`config.mk`:
```
export PLATFORM = ihp-sg13g2
export DESIGN_NAME = forwarding_unit_2_reg_flat
export DESIGN_NICKNAME = d
export VERILOG_FILES = /design/src/rtl/forwarding_unit_2_reg_pkg.sv /design/src/rtl/forwarding_unit_2_reg_if.sv /design/src/rtl/forwarding_unit_2_reg_match.sv /design/src/rtl/forwarding_unit_2_reg.sv /design/src/flat_wrapper.sv
export SDC_FILE = /design/constraint.sdc
export NUM_CORES = 1
export LEC_CHECK = 0
export ABC_CLOCK_PERIOD_IN_PS = 800
export BUFFER_PORTS_ARGS = -buffer_cell sg13g2_buf_2
export CAP_MARGIN = 10
export CORE_AREA = 17 17 80 83
export CTS_BUF_LIST = sg13g2_buf_2 sg13g2_buf_4 sg13g2_buf_8
export CTS_CLUSTER_DIAMETER = 100
export DETAILED_ROUTE_END_ITERATION = 16
export DIE_AREA = 0 0 97 100
export PLACE_DENSITY_LB_ADDON = 0.12
export SETUP_SLACK_MARGIN = 0.15
export SYNTH_ARGS = -nofsm -noshare
export SYNTH_HDL_FRONTEND = slang
export SYNTH_SLANG_ARGS = --single-unit
```
`constraint.sdc`:
```
create_clock -name clk -period 0.8 [get_ports clk]
set_clock_uncertainty 0.2 [all_clocks]
set_input_delay 0.04 -clock clk [delete_from_list [all_inputs] [get_ports clk]]
set_output_delay 0.04 -clock clk [all_outputs]
set_load 0.05 [all_outputs]
```
`src/rtl/forwarding_unit_2_reg_pkg.sv`:
```
// ---------------------------------------------------------------------------
// fwd_pkg
//   Shared definitions for the store-path forwarding detector.
//   REG_ADDR_W : default width of a register index field.
//   reg_idx_t  : register index type.
//   idx_is_zero: true when an index names the hard-wired zero register.
// ---------------------------------------------------------------------------
package fwd_pkg;

    localparam int unsigned REG_ADDR_W = 5;

    typedef logic [REG_ADDR_W-1:0] reg_idx_t;

    function automatic logic idx_is_zero(input reg_idx_t idx);
        return (idx == '0);
    endfunction

endpackage

```
`src/rtl/forwarding_unit_2_reg_if.sv`:
```
// ---------------------------------------------------------------------------
// forwarding_unit_2_reg_if
//   Bundles the pipeline-register fields that the forwarding detector
//   observes, together with the two operand-select flags it returns.
//   master : pipeline side. It drives the indices and enables, and it
//            receives Sel_A and Sel_B.
//   slave  : detector side. It receives the indices and enables, and it
//            drives Sel_A and Sel_B.
// ---------------------------------------------------------------------------
interface forwarding_unit_2_reg_if #(
    parameter int unsigned REG_ADDR_W = fwd_pkg::REG_ADDR_W
);

    logic                  EX_MEM_MemWrite;
    logic                  MEM_WB_RegWrite;
    logic [REG_ADDR_W-1:0] ID_EX_Rs1;
    logic [REG_ADDR_W-1:0] ID_EX_Rs2;
    logic [REG_ADDR_W-1:0] EX_MEM_Rd;
    logic                  Sel_A;
    logic                  Sel_B;

    modport master (
        output EX_MEM_MemWrite,
        output MEM_WB_RegWrite,
        output ID_EX_Rs1,
        output ID_EX_Rs2,
        output EX_MEM_Rd,
        input  Sel_A,
        input  Sel_B
    );

    modport slave (
        input  EX_MEM_MemWrite,
        input  MEM_WB_RegWrite,
        input  ID_EX_Rs1,
        input  ID_EX_Rs2,
        input  EX_MEM_Rd,
        output Sel_A,
        output Sel_B
    );

endinterface

```
`src/rtl/forwarding_unit_2_reg_match.sv`:
```
// ---------------------------------------------------------------------------
// fwd_match
//   Single-operand index comparator.
//   src : source register index of the younger instruction.
//   dst : destination register index of the older instruction.
//   en  : qualified enable. It already includes the zero-register guard.
//   hit : en and an exact full-width match of src and dst.
// ---------------------------------------------------------------------------
module fwd_match #(
    parameter int unsigned W = 5
) (
    input  logic [W-1:0] src,
    input  logic [W-1:0] dst,
    input  logic         en,
    output logic         hit
);

    logic w_eq;

    assign w_eq = (src == dst);
    assign hit  = en & w_eq;

endmodule

```
`src/rtl/forwarding_unit_2_reg.sv`:
```
// ---------------------------------------------------------------------------
// forwarding_unit_2_reg
//   Store-path forwarding detector. When the EX/MEM instruction is a store
//   and the register-write qualifier is set, each ID/EX source index is
//   compared against the EX/MEM destination index. The per-operand select
//   flags are registered, so they appear one cycle after the inputs.
//   clk   : pipeline clock, rising-edge active.
//   reset : asynchronous, active-high. Clears both select flops.
//   bus   : slave side of forwarding_unit_2_reg_if. It carries
//           EX_MEM_MemWrite, MEM_WB_RegWrite, ID_EX_Rs1, ID_EX_Rs2 and
//           EX_MEM_Rd in, and Sel_A and Sel_B out.
// Parameters:
//   REG_ADDR_W     : register index width.
//   ZERO_REG_GUARD : when set, destination index 0 never forwards.
// ---------------------------------------------------------------------------
module forwarding_unit_2_reg #(
    parameter int unsigned REG_ADDR_W     = 5,
    parameter bit          ZERO_REG_GUARD = 1'b1
) (
    input  logic                          clk,
    input  logic                          reset,
    forwarding_unit_2_reg_if.slave        bus
);

    import fwd_pkg::*;

    logic w_en;
    logic w_nz;
    logic w_fwd_en;
    logic w_hit_a;
    logic w_hit_b;
    logic r_sel_a;
    logic r_sel_b;

    assign w_en = bus.EX_MEM_MemWrite & bus.MEM_WB_RegWrite;

    // x0 is hard-wired. A write to x0 must never be treated as a producer.
    always_comb begin
        w_nz = 1'b1;
        if (ZERO_REG_GUARD)
            w_nz = (bus.EX_MEM_Rd != '0);
    end

    // The zero guard is shared by both operands, so it is folded into the
    // enable once instead of being repeated in each comparator.
    assign w_fwd_en = w_en & w_nz;

    fwd_match #(.W(REG_ADDR_W)) u_match_rs1 (
        .src (bus.ID_EX_Rs1),
        .dst (bus.EX_MEM_Rd),
        .en  (w_fwd_en),
        .hit (w_hit_a)
    );

    fwd_match #(.W(REG_ADDR_W)) u_match_rs2 (
        .src (bus.ID_EX_Rs2),
        .dst (bus.EX_MEM_Rd),
        .en  (w_fwd_en),
        .hit (w_hit_b)
    );

    always_ff @(posedge clk or posedge reset) begin
        if (reset) begin
            r_sel_a <= 1'b0;
            r_sel_b <= 1'b0;
        end else begin
            r_sel_a <= w_hit_a;
            r_sel_b <= w_hit_b;
        end
    end

    assign bus.Sel_A = r_sel_a;
    assign bus.Sel_B = r_sel_b;

endmodule

```
`src/flat_wrapper.sv`:
```
// flat-port wrapper written by rule: the top's interface ports become plain ports
module forwarding_unit_2_reg_flat import fwd_pkg::*;
#(
    parameter int unsigned REG_ADDR_W     = 5,
    parameter bit          ZERO_REG_GUARD = 1'b1
)
  (clk, reset, bus_EX_MEM_MemWrite, bus_MEM_WB_RegWrite, bus_ID_EX_Rs1, bus_ID_EX_Rs2, bus_EX_MEM_Rd, bus_Sel_A, bus_Sel_B);
  forwarding_unit_2_reg_if #(.REG_ADDR_W(REG_ADDR_W)) bus_i ();
  input  logic clk;
  input  logic reset;
  input wire logic [$bits(bus_i.EX_MEM_MemWrite)-1:0] bus_EX_MEM_MemWrite;
  input wire logic [$bits(bus_i.MEM_WB_RegWrite)-1:0] bus_MEM_WB_RegWrite;
  input wire logic [$bits(bus_i.ID_EX_Rs1)-1:0] bus_ID_EX_Rs1;
  input wire logic [$bits(bus_i.ID_EX_Rs2)-1:0] bus_ID_EX_Rs2;
  input wire logic [$bits(bus_i.EX_MEM_Rd)-1:0] bus_EX_MEM_Rd;
  output wire logic [$bits(bus_i.Sel_A)-1:0] bus_Sel_A;
  output wire logic [$bits(bus_i.Sel_B)-1:0] bus_Sel_B;
  assign bus_i.EX_MEM_MemWrite = bus_EX_MEM_MemWrite;
  assign bus_i.MEM_WB_RegWrite = bus_MEM_WB_RegWrite;
  assign bus_i.ID_EX_Rs1 = bus_ID_EX_Rs1;
  assign bus_i.ID_EX_Rs2 = bus_ID_EX_Rs2;
  assign bus_i.EX_MEM_Rd = bus_EX_MEM_Rd;
  assign bus_Sel_A = bus_i.Sel_A;
  assign bus_Sel_B = bus_i.Sel_B;
  forwarding_unit_2_reg #(.REG_ADDR_W(REG_ADDR_W), .ZERO_REG_GUARD(ZERO_REG_GUARD)) u_core (.clk(clk), .reset(reset), .bus(bus_i));
endmodule
```
`ihp-sg13g2_excerpts/config.mk`:
```
# Some lines of ihp-sg13g2/config.mk
# The design's config.mk overrides what is set with ?=.
export DONT_USE_CELLS += \
sg13g2_lgcp_1 \
sg13g2_sighold \
sg13g2_slgcp_1 \
sg13g2_dfrbp_2
export MIN_ROUTING_LAYER    ?= Metal2
export MAX_ROUTING_LAYER    ?= Metal5
```
`ihp-sg13g2_excerpts/tech.lef`:
```
# Some lines of ihp-sg13g2/lef/sg13g2_tech.lef
LAYER Metal2
  TYPE ROUTING ;
  DIRECTION VERTICAL ;
  PITCH 0.48 ;
  WIDTH 0.20 ;
END Metal2
LAYER Metal3
  TYPE ROUTING ;
  DIRECTION HORIZONTAL ;
  PITCH 0.42 ;
  WIDTH 0.20 ;
END Metal3
LAYER Metal4
  TYPE ROUTING ;
  DIRECTION VERTICAL ;
  PITCH 0.48 ;
  WIDTH 0.20 ;
END Metal4
LAYER Metal5
  TYPE ROUTING ;
  DIRECTION HORIZONTAL ;
  PITCH 0.42 ;
  WIDTH 0.20 ;
END Metal5
# Some lines of ihp-sg13g2/lef/sg13g2_stdcell.lef
SITE CoreSite
  CLASS CORE ;
  SIZE 0.48 BY 3.78 ;
END CoreSite
```
`ihp-sg13g2_excerpts/setRC.tcl`:
```
# Some lines of ihp-sg13g2/setRC.tcl
# kohm/um and pF/um, for estimates until the routed wires are extracted.
set_layer_rc -layer Metal2 -resistance 2.53519E-03 -capacitance 1.69121E-04
set_layer_rc -layer Metal3 -resistance 1.54329E-03 -capacitance 1.82832E-04
set_layer_rc -layer Metal4 -resistance 6.31424E-04 -capacitance 1.66454E-04
set_layer_rc -layer Metal5 -resistance 6.84051E-04 -capacitance 8.57431E-05
set_wire_rc -signal -resistance 2.07259E-03 -capacitance 1.73072E-04
set_wire_rc -clock -resistance 2.48603E-03 -capacitance 1.44812E-04
```
`ihp-sg13g2_excerpts/cells.lib`:
```
/* Excerpt of the cell library that the flow read, with its values unchanged. Cells: for some kinds
   of gate, the type with the most instances after synthesis of the first run. Some cells of the
   worst setup path after synthesis of the first run are included. Some of that path's arcs have
   their delay table, in full. Further tables are examples, with their first few index points only.
   Other cells, attributes and tables are omitted. */
/* ihp-sg13g2/lib/sg13g2_stdcell_typ_1p20V_25C.lib */
library (sg13g2_stdcell_typ_1p20V_25C) {
  delay_model : table_lookup;
  capacitive_load_unit (1,pf);
  leakage_power_unit : "1pW";
  time_unit : "1ns";
  voltage_unit : "1V";
  nom_temperature : 25;
  nom_voltage : 1.2;
  operating_conditions (sg13g2_stdcell_typ_1p20V_25C) {
    process : 1;
    temperature : 25;
    voltage : 1.2;
  }
  lu_table_template (TIMING_DELAY_7x7ds1) {
    variable_1 : input_net_transition;
    variable_2 : total_output_net_capacitance;
  }
  power_lut_template (passive_POWER_7x1ds1) {
    variable_1 : input_transition_time;
  }
  cell (sg13g2_dfrbpq_1) {
    area : 48.9888;
    cell_leakage_power : 510.516;
    pin (Q) {
      direction : "output";
      function : "IQ";
    }
    pin (CLK) {
      direction : "input";
      capacitance : 0.00276968;
      internal_power () {
        rise_power (passive_POWER_7x1ds1) {
          index_1 ("0.0186, 0.0966, 0.174");
          values ( \
            "0.0110468, 0.0106605, 0.0106869" \
          );
        }
      }
    }
    pin (D) {
      direction : "input";
      capacitance : 0.00141962;
    }
    pin (RESET_B) {
      direction : "input";
      capacitance : 0.00508666;
    }
    ff (IQ,IQN) {
      clear : "RESET_B'";
      clocked_on : "CLK";
      next_state : "D";
    }
  }
  cell (sg13g2_nor2b_1) {
    area : 9.072;
    pin (Y) {
      direction : "output";
      function : "!(A+!B_N)";
      timing () {
        related_pin : "B_N";
        timing_sense : positive_unate;
        timing_type : combinational;
        cell_rise (TIMING_DELAY_7x7ds1) {
          index_1 ("0.0186, 0.0966, 0.174, 0.3294, 0.6408, 1.263, 2.5074");
          index_2 ("0.001, 0.0234, 0.039, 0.0648, 0.108, 0.18, 0.3");
          values ( \
            "0.0718906, 0.203199, 0.292994, 0.441362, 0.689935, 1.10338, 1.79305", \
            "0.105429, 0.236985, 0.327056, 0.475574, 0.724119, 1.13847, 1.82787", \
            "0.126989, 0.258726, 0.348764, 0.49739, 0.746092, 1.15988, 1.85035", \
            "0.15766, 0.290193, 0.380441, 0.529099, 0.777586, 1.19165, 1.88131", \
            "0.199678, 0.335331, 0.425212, 0.574097, 0.822785, 1.23694, 1.92687", \
            "0.257633, 0.399417, 0.489182, 0.638048, 0.887326, 1.3009, 1.99071", \
            "0.33249, 0.488753, 0.578974, 0.728364, 0.977157, 1.39116, 2.08124" \
          );
        }
      }
    }
    pin (A) {
      direction : "input";
      capacitance : 0.00292348;
    }
    pin (B_N) {
      direction : "input";
      capacitance : 0.00226593;
    }
  }
  cell (sg13g2_nor4_1) {
    area : 10.8864;
    cell_leakage_power : 99.7618;
    pin (Y) {
      direction : "output";
      function : "!(A+B+C+D)";
      timing () {
        related_pin : "A";
        timing_sense : negative_unate;
        timing_type : combinational;
        cell_fall (TIMING_DELAY_7x7ds1) {
          index_1 ("0.0186, 0.0966, 0.174, 0.3294, 0.6408, 1.263, 2.5074");
          index_2 ("0.001, 0.0234, 0.039, 0.0648, 0.108, 0.18, 0.3");
          values ( \
            "0.0294734, 0.0841917, 0.119816, 0.177803, 0.274208, 0.433464, 0.698707", \
            "0.0639679, 0.132061, 0.169319, 0.227839, 0.323972, 0.483365, 0.748641", \
            "0.0853392, 0.169681, 0.212343, 0.274989, 0.373014, 0.532601, 0.797601", \
            "0.115183, 0.227509, 0.280533, 0.355679, 0.464261, 0.629358, 0.894887", \
            "0.155886, 0.312346, 0.384369, 0.481438, 0.615874, 0.806098, 1.08838", \
            "0.207717, 0.431907, 0.533237, 0.666376, 0.84762, 1.08909, 1.42532", \
            "0.26851, 0.585611, 0.733777, 0.926974, 1.1774, 1.51108, 1.94764" \
          );
        }
      }
    }
    pin (A) {
      direction : "input";
      capacitance : 0.00298675;
    }
    pin (B) {
      direction : "input";
      capacitance : 0.003003;
    }
    pin (C) {
      direction : "input";
      capacitance : 0.00297233;
    }
    pin (D) {
      direction : "input";
      capacitance : 0.00283259;
    }
  }
  cell (sg13g2_xnor2_1) {
    area : 14.5152;
    cell_leakage_power : 194.767;
    pin (Y) {
      direction : "output";
      function : "!(A^B)";
    }
    pin (A) {
      direction : "input";
      capacitance : 0.00562179;
    }
    pin (B) {
      direction : "input";
      capacitance : 0.00508831;
    }
  }
}
```
### Cells and area after synthesis of the first run, for the excerpt's cell types

Cells by type:

| library cell | number | area of all instances (um^2) |
|---|---|---|
| xnor2_1 | 6 | 87.1 |
| nor4_1 | 3 | 32.7 |
| dfrbpq_1 | 2 | 98.0 |
| nor2b_1 | 1 | 9.1 |
| types not in the excerpt (4) | 8 | 94.3 |
| total | 20 | 321.1 |

### Worst setup path after synthesis of the first run, arc by arc

OpenSTA, ideal clock, no wires.

| launch | value |
|---|---|
| path kind | input port to flip-flop |
| arrival at the input port | 0.0400 ns |

Arcs:

| library cell | arc | transitions | slew at the input (ns) | load capacitance (pF) | arc delay (ns) | output arrival (ns) |
|---|---|---|---|---|---|---|
| nor4_1 | A to Y | fall to rise | 0.0000 | 0.0023 | 0.1253 | 0.1653 |
| nor2b_1 | B_N to Y | rise to rise | 0.1015 | 0.0059 | 0.1356 | 0.3009 |
| nor4_1 | A to Y | rise to fall | 0.0679 | 0.0014 | 0.0525 | 0.3534 |

| end of the path | value |
|---|---|
| data arrival time | 0.3534 ns |
| required time | 0.4771 ns |
| slack | 0.1237 ns |

==> results of run 1 <==
==> worst paths after layout <==
check,start,endpoint,slack (ns),cells after the start
worst min-delay path,reset,u_core.bus.Sel_A,-0.06,2
worst max-delay path,bus_EX_MEM_Rd[1],u_core.bus.Sel_A,0.06,5
min in group clk,bus_ID_EX_Rs1[4],u_core.bus.Sel_A,-0.06,3
max in group asynchronous,reset,u_core.bus.Sel_B,0.44,2
==> cell families (layout without fill, tap and decap cells) <==
family	count (synthesis)	count (layout)
XOR/XNOR	10	10
AND/OR/NAND/NOR	7	7
flip-flops	2	2
buffers and inverters	1	31
==> final cells by class <==
cell class,count,area (um2)
Timing Repair Buffer,27,341
Fill cell,281,3050
Inverter,1,5.44
Sequential cell,2,98.0
Multi-Input combinational cell,17,254
Clock buffer,3,27.2
==> Yosys cell counts <==
master | count | area share [%]
and2_1 | 1 | 2.8
dfrbpq_1 | 2 | 31
inv_1 | 1 | 1.7
nand4_1 | 2 | 6.8
nor2b_1 | 1 | 2.8
nor4_1 | 3 | 10
xnor2_1 | 6 | 27
xor2_1 | 4 | 18
==> registers in the layout, summed over array words and instances, names as in the netlist <==
name / flops
u_core.bus.Sel_B: 1
u_core.bus.Sel_A: 1
==> metrics by stage <==
step	util [%]	hold slack, ns	instance area, um2
final	19.2	-0.0646	726
after CTS	18.1	-0.0670	682
after detailed placement	14.5	0.0647	546
after global placement	14.5	0.0586	546
after floorplan	-	-0.0262	321
after global routing	19.2	-0.0687	726
==> per-layer routing <==
layer,share of wire [%],wire length [um]
Metal5,0,0
Metal4,0,0
Metal3,58,687
Metal2,42,505
==> repair_timing <==
action / CTS / global route
setup buffers: 0 / 1
resized for setup: 11 / 2
pin swaps: 5 / 5
hold endpoints to repair: 4 / 4
setup endpoints to repair: 4 / 4
==> power groups by stage <==
| stage | Clock [mW] | Sequential [mW] | Combinational, mW |
|---|---|---|---|
| after floorplan | 0 | 0.139 | 0.0267 |
| after global placement | 0 | 0.138 | 0.0779 |
| after detailed placement | 0 | 0.138 | 0.0762 |
| after CTS | 0.109 | 0.137 | 0.0921 |
| after global routing | 0.123 | 0.137 | 0.109 |
| final | 0.107 | 0.137 | 0.100 |
==> impl_metrics.toml, run 1 <==
[outcome]
status = "finished with violations"
violations = "negative hold slack"

[pwr]
finalPower_mw = 0.344
ir_drop_mv = 1.12
p_int_mw = 0.276
p_sw_share_pct = 19.9
comb_power_share_pct = 29.2
p_leak_nw = 194
pwr_density_cell_mw_per_mm2 = 475
pwr-share-seq_pct = 39.8
switching_power_mw = 0.0685
clkPwrFrac_pct = 31.0

[sta]
fin_crit_ns = 0.740
worst_slack_ns = 0.0600
setup_viol = 0
whs_ns = -0.0646
rsz0062_at_grt = "yes"
timing.setup.tns_ns = 0
worst_pin_slew_ns = 0.118
slew_headroom_pct = 95.3
drv_slew = 0
finalCritPeriodShare_pct = 92.5
drv_fanout = 0
hold_violations = 4
fmax_mhz = 1350

[finish]
nNetsFinal = 71
layout_commonest_cell = "buf_2"
area_growth_pct = 126
n_antenna_cell = 0
layout_common_cells = "buf_2, buf_1, xnor2_1"
layout-drive-gt1-share_pct = 54.0
finalNonFillerCells = 50

[worst_hold_path]
hp-class = "input pin to async pin"

[floorplan]
dieArea_mm2 = 0.00970
nWellTaps = 0
core_area_mm2 = 0.00377
die_y_um = 100
rows = 16
die_w_um = 97
initial_core_util_pct = 8.51
io_pins = 21

[placed_design]
io_buffers = 20
placed_cells = 46
pre_cts_ws_ns = -0.135
place_congestion = 0.534

[setup_path]
crit_required_ns = 0.59
critical_path.top_delay_family = "simple AND/OR/NAND/NOR gates"
critical_path_buf_inv_count = 2
cp-start-kind = "input pin"
path_class = "input pin to flop"
end_kind = "flop"
crit_path_top_delay_cell = "nand4_1"
cpPeakStageDelay_ns = 0.15
path_cells = "buf_16, buf_1, xnor2_1, nand4_1, nor4_2"
arrival_ns = 0.53
crit_path_max_fanout = 3

[clock_tree]
clockBufferDepth = 2
cts_htree_levels = 1
cts-root-buf = "buf_2"
path_clk_slew_ns = 0.02
cts_sinks = 2
cts_tree = "done"
cts_buffers = 3

[global_routing]
antenna_found_initial = 0
metal4_usage_pct = 0
grt_pass1_vias = 282
grt_max_degree = 4
grt.total_usage_pct = 1.93
overflow = 0
metal3_usage_pct = 3.95
grt_pass1_wl_um = 1780
grt.busiest_layer = "Metal3"
grt_use_metal2_pct = 3.68

[routing]
dr.pass1.iters = 2
vias = 224
drcViolationCount = 0
dr.first_iter.drc_count = 12
via_per_inst = 4.48
drt-wirelength-per-cell_um = 23.8
ant_nets = 0
totalWireLength_um = 1190

[flow_run]
drv_cap = 0

[yosys]
netlist_area_um2 = 321
postSynthAreaPerCell_um2 = 16.1
syn_inst = 20
synth-compound-area-share_pct = 0
synthDistinctLibCells = 8
yosysWarnings = 1
yosys.area_share.xor_xnor_pct = 45.2
synth_nets = 39
ys_seq_area_share_pct = 30.5
synth_comb_area_leader = "XOR/XNOR gates"
ys_ff_latch = 2
yosys.area_share.simple_pct = 22.6
muxShareOfSynthArea_pct = 0
(Power assumes the default switching activity.)
==> run 2, diff against run 1 <==
- CTS_CLUSTER_DIAMETER: 100 -> 40
- PLACE_DENSITY_LB_ADDON: 0.12 -> not set
==> run 2 against run 1 <==
Against the previous run: the run still ends with negative hold slack unresolved; wire length grew 2.6%; cell count fell by 10%; count of clock-buffer cells in the layout unchanged; die area is the same; flip-flop and latch count unchanged; combinational power is essentially flat; total power is 1.2% higher; non-clock buffer count is 5 lower; critical path type unchanged; critical endpoint unchanged; highest routed layer unchanged.
==> impl_metrics.toml, run 2 (synthesis gave the netlist of run 1 again) <==
[outcome]
status = "finished with violations"
violations = "negative hold slack"

[routing]
drt-wirelength-per-cell_um = 27.2
totalWireLength_um = 1220
ant_nets = 0
via_per_inst = 5.02
wl_metal4_um = 0
dr_wl_metal3_um = 800
vias = 226
dr.first_iter.drc_count = 8
dr.pass1.iters = 2
drt-metal2-wl_um = 423
drcViolationCount = 0

[setup_path]
cpPeakStageDelay_ns = 0.15
end_kind = "flop"
critical_path.top_delay_family = "simple AND/OR/NAND/NOR gates"
crit_required_ns = 0.59
critical_path_buf_inv_count = 1
arrival_ns = 0.45
path_cells = "buf_2, xnor2_1, nand4_1, nor4_2"
path_class = "input pin to flop"
cp-start-kind = "input pin"
crit_path_top_delay_cell = "nand4_1"
crit_path_max_fanout = 1
cp.depth = 4
cp-endpoint = "u_core.bus.Sel_A"
critPathLaunch = "bus_ID_EX_Rs1[2]"

[finish]
area_growth_pct = 125
layout_commonest_cell = "buf_2"
register_area_um2 = 99.8
nNetsFinal = 66
fin_util_pct = 19.1
layout-drive-gt1-share_pct = 64.4
fillers = 276
multi_input_area_um2 = 254
n_antenna_cell = 0
post-route-cell-area_um2 = 722
layout_common_cells = "buf_2, buf_8, xnor2_1"

[placed_design]
pre_cts_ws_ns = -0.0270
place_congestion = 0.578
io_buffers = 20
place_area_um2 = 519
dpl.hpwl_um = 1030

[global_routing]
grt_pass1_wl_um = 1810
grt_max_degree = 4
overflow = 0
grt.total_usage_pct = 1.98
antenna_found_initial = 0
grt_pass1_vias = 275

[sta]
drv_slew = 0
rsz0062_at_grt = "yes"
finalCritPeriodShare_pct = 81.9
hold_violations = 4
fmax_mhz = 1530
whs_ns = -0.0701
drv_fanout = 0
worst_pin_slew_ns = 0.131
setup_viol = 0
fin_crit_ns = 0.655
worst_slack_ns = 0.145
slew_headroom_pct = 94.8

[clock_tree]
cts_tree = "done"
cts_htree_levels = 1
cts_sinks = 2
path_clk_slew_ns = 0.02
clockBufferDepth = 2
cts_buffers = 3
cts-root-buf = "buf_2"

[floorplan]
die_w_um = 97
core_area_mm2 = 0.00377
nWellTaps = 0
initial_core_util_pct = 8.51
io_pins = 21
dieArea_mm2 = 0.00970
die_y_um = 100
rows = 16

[pwr]
finalPower_mw = 0.348
ir_drop_mv = 0.717
pwr_density_cell_mw_per_mm2 = 482
p_leak_nw = 197

[worst_hold_path]
hp-class = "input pin to async pin"

[flow_run]
drv_cap = 0
==> run 2: changes by cell type in the layout (fill, tap and decap cells not counted), sizes merged <==
cell and delta:
buf -5
==> run 2: worst min-delay path by stage <==
stage	cells past startpoint	to	slack (ns)
5_1_grt	2	u_core.bus.Sel_B	-0.07
2_1_floorplan	2	u_core.bus.Sel_A	-0.03
4_1_cts	3	u_core.bus.Sel_A	-0.09
3_3_place_gp	3	u_core.bus.Sel_B	0.05
6_report	2	u_core.bus.Sel_A	-0.07
3_5_place_dp	3	u_core.bus.Sel_A	0.05
==> run 2: metal layers <==
layer | track usage, % | part of all wire [%]
Metal4 | 0 | 0
Metal3 | 4.37 | 65
Metal5 | 0 | 0
Metal2 | 3.36 | 35
==> run 2: per-stage QoR <==
step,setup TNS [ns],std cells
floorplan,0,20
global placement,-0.0103,42
detailed placement,-0.0501,42
CTS,0,45
global route,0,45
finish,0,45
==> run 2: timing repair <==
item	4_1_cts	5_1_grt
endpoints found under the setup margin	4	4
resized for setup	10	6
setup buffers	0	0
pin swaps	6	3
hold endpoints to repair	4	4
==> run 2: where the power goes <==
part           internal, mW  switching, mW
registers             0.137       0.000326
clock network        0.0726         0.0351
logic                0.0700         0.0330
total                 0.280         0.0685
==> run 2: final cells by class <==
class	count	share of cell area [%]
multi-input combinational	17	35.2
inverter	1	0.754
timing repair buffer	22	46.5
clock buffer	3	3.77
sequential	2	13.8
==> run 3, diff against run 2 <==
- ABC_AREA: not set -> 1
==> run 3 against run 2 <==
Against the previous run: the run still ends with negative hold slack unresolved; setup slack better by 0.010 ns; count of clock-buffer cells in the layout unchanged; synthesized cell count up 30%; combinational power down 27%; sequential share of layout area up 3.2 points; critical path depth down 3; maximum frequency up 1.6%; die area unchanged; non-clock buffer count down 2; flip-flop and latch count unchanged; sequential power about the same; hold slack worse by 0.0081 ns; largest cell class is now multi-input combinational cells; highest routed layer unchanged.
==> impl_metrics.toml, run 3 <==
[sta]
drv_slew = 0
worst_pin_slew_ns = 0.0735
finalCritPeriodShare_pct = 80.6
worst_slack_ns = 0.155
fin_crit_ns = 0.645
whs_ns = -0.0782
drv_fanout = 0
fmax_mhz = 1550
rsz0062_at_grt = "yes"
hold_violations = 4
setup_viol = 0
timing.setup.tns_ns = 0
slew_headroom_pct = 97.1

[clock_tree]
cts_tree = "done"
cts_htree_levels = 1
clockBufferDepth = 2
cts-root-buf = "buf_2"
cts_sinks = 2
path_clk_slew_ns = 0.02
cts_buffers = 3

[global_routing]
grt_pass1_vias = 279
grt.total_usage_pct = 2.02
overflow = 0
antenna_found_initial = 0
grt_pass1_wl_um = 1780
grt_max_degree = 4

[yosys]
synth_comb_area_leader = "XOR/XNOR gates"
yosys.area_share.xor_xnor_pct = 41.7
ys.flop_type = "dfrbpq_1"
synthDistinctLibCells = 7
synth-compound-area-share_pct = 0
netlist_area_um2 = 348
synth.most_common_cell = "xnor2_1"
muxShareOfSynthArea_pct = 0
yosys.area_share.simple_pct = 25.5
postSynthAreaPerCell_um2 = 13.4
synth.top_cell.area_share_pct = 41.7
ys_ff_latch = 2
ys_seq_area_share_pct = 28.1
syn_inst = 26
synth_commonest_cells = "xnor2_1, nand2_1, inv_1, nand3_1"
synthTopCellsByArea = "xnor2_1, dfrbpq_1, nand2_1"
synth_nets = 45
yosysTopAreaCell = "xnor2_1"
yosysWarnings = 1

[finish]
nNetsFinal = 70
layout_common_cells = "buf_2, xnor2_1, nand2_1"
layout-drive-gt1-share_pct = 49.0
multi_input_area_um2 = 234
post-route-cell-area_um2 = 588
register_area_um2 = 99.8
n_antenna_cell = 0
fillers = 290
area_growth_pct = 68.8
finalNonFillerCells = 49
layout_commonest_cell = "buf_2"

[floorplan]
io_pins = 21
die_w_um = 97
die_y_um = 100
nWellTaps = 0
initial_core_util_pct = 9.23
dieArea_mm2 = 0.00970
core_area_mm2 = 0.00377
rows = 16

[pwr]
ir_drop_mv = 6.72
pwr_density_cell_mw_per_mm2 = 548
finalPower_mw = 0.322
p_leak_nw = 201

[routing]
vias = 223
dr_wl_metal3_um = 686
drcViolationCount = 0
ant_nets = 0
dr.pass1.iters = 3
drt-metal2-wl_um = 392
drt-wirelength-per-cell_um = 22.0
totalWireLength_um = 1080
wl_metal4_um = 0
via_per_inst = 4.55
dr.first_iter.drc_count = 9

[placed_design]
dpl.hpwl_um = 952
io_buffers = 20
place_congestion = 0.537
place_area_um2 = 530
pre_cts_ws_ns = 0.0766
placed_cells = 46

[setup_path]
crit_path_max_fanout = 1
arrival_ns = 0.41
path_class = "flop to primary output"
crit_path_top_delay_cell = "dfrbpq_1"
crit_required_ns = 0.56
critical_path_buf_inv_count = 1
critical_path.top_delay_family = "flip-flops"
end_kind = "primary output"
cpPeakStageDelay_ns = 0.18
path_cells = "buf_8"
cp-start-kind = "flop"

[flow_run]
drv_cap = 0

[outcome]
violations = "negative hold slack"
status = "finished with violations"

[worst_hold_path]
hp-class = "input pin to flop"
-- run 3: metal layers --
| layer | vias up | GRT usage (%) | share of wire [%] |
|---|---|---|---|
| Metal1 | 128 | - | - |
| Metal2 | 95 | 4.00 | 36 |
| Metal3 | 0 | 4.03 | 64 |
| Metal4 | 0 | 0 | 0 |
| Metal5 | - | 0 | 0 |
-- run 3: through the flow --
step,utilization [%],hold slack (ns)
2_1_floorplan,-,-0.0170
3_3_place_gp,14.0,0.0592
3_5_place_dp,14.0,0.0592
4_1_cts,15.5,-0.0800
5_1_grt,15.6,-0.0824
6_report,15.6,-0.0782
-- run 3: cells by family after synthesis --
group / count (synthesis)
flops: 2
buf+inv: 3
simple gates: 11
xor+xnor: 10
-- run 3: path summary, 6_finish.rpt --
path / depth (start not counted) / start / slack [ns] / endpoint
worst min-delay path: 4 / bus_ID_EX_Rs1[1] / -0.08 / u_core.bus.Sel_A
min in group asynchronous: 2 / reset / -0.07 / u_core.bus.Sel_B
worst max-delay path: 1 / u_core.bus.Sel_A / 0.15 / bus_Sel_A
max in group asynchronous: 2 / reset / 0.45 / u_core.bus.Sel_A
-- run 3: layout make-up --
cell class,instances,share of cell area [%]
clock buffers,3,4.63
inverters,3,2.78
repair buffers,20,35.8
multi-input cells,21,39.8
flip-flops and latches,2,17.0
-- run 3: power by group --
part / switching [mW] / internal [mW]
logic: 0.0306 / 0.0448
registers: 0.000312 / 0.137
clock network: 0.0365 / 0.0727
-- run 3: what timing repair did --
item / CTS / global route
setup buffers: 0 / 0
endpoints found under the hold margin: 4 / 4
resized for setup: 4 / 1
endpoints found under the setup margin: 2 / 2
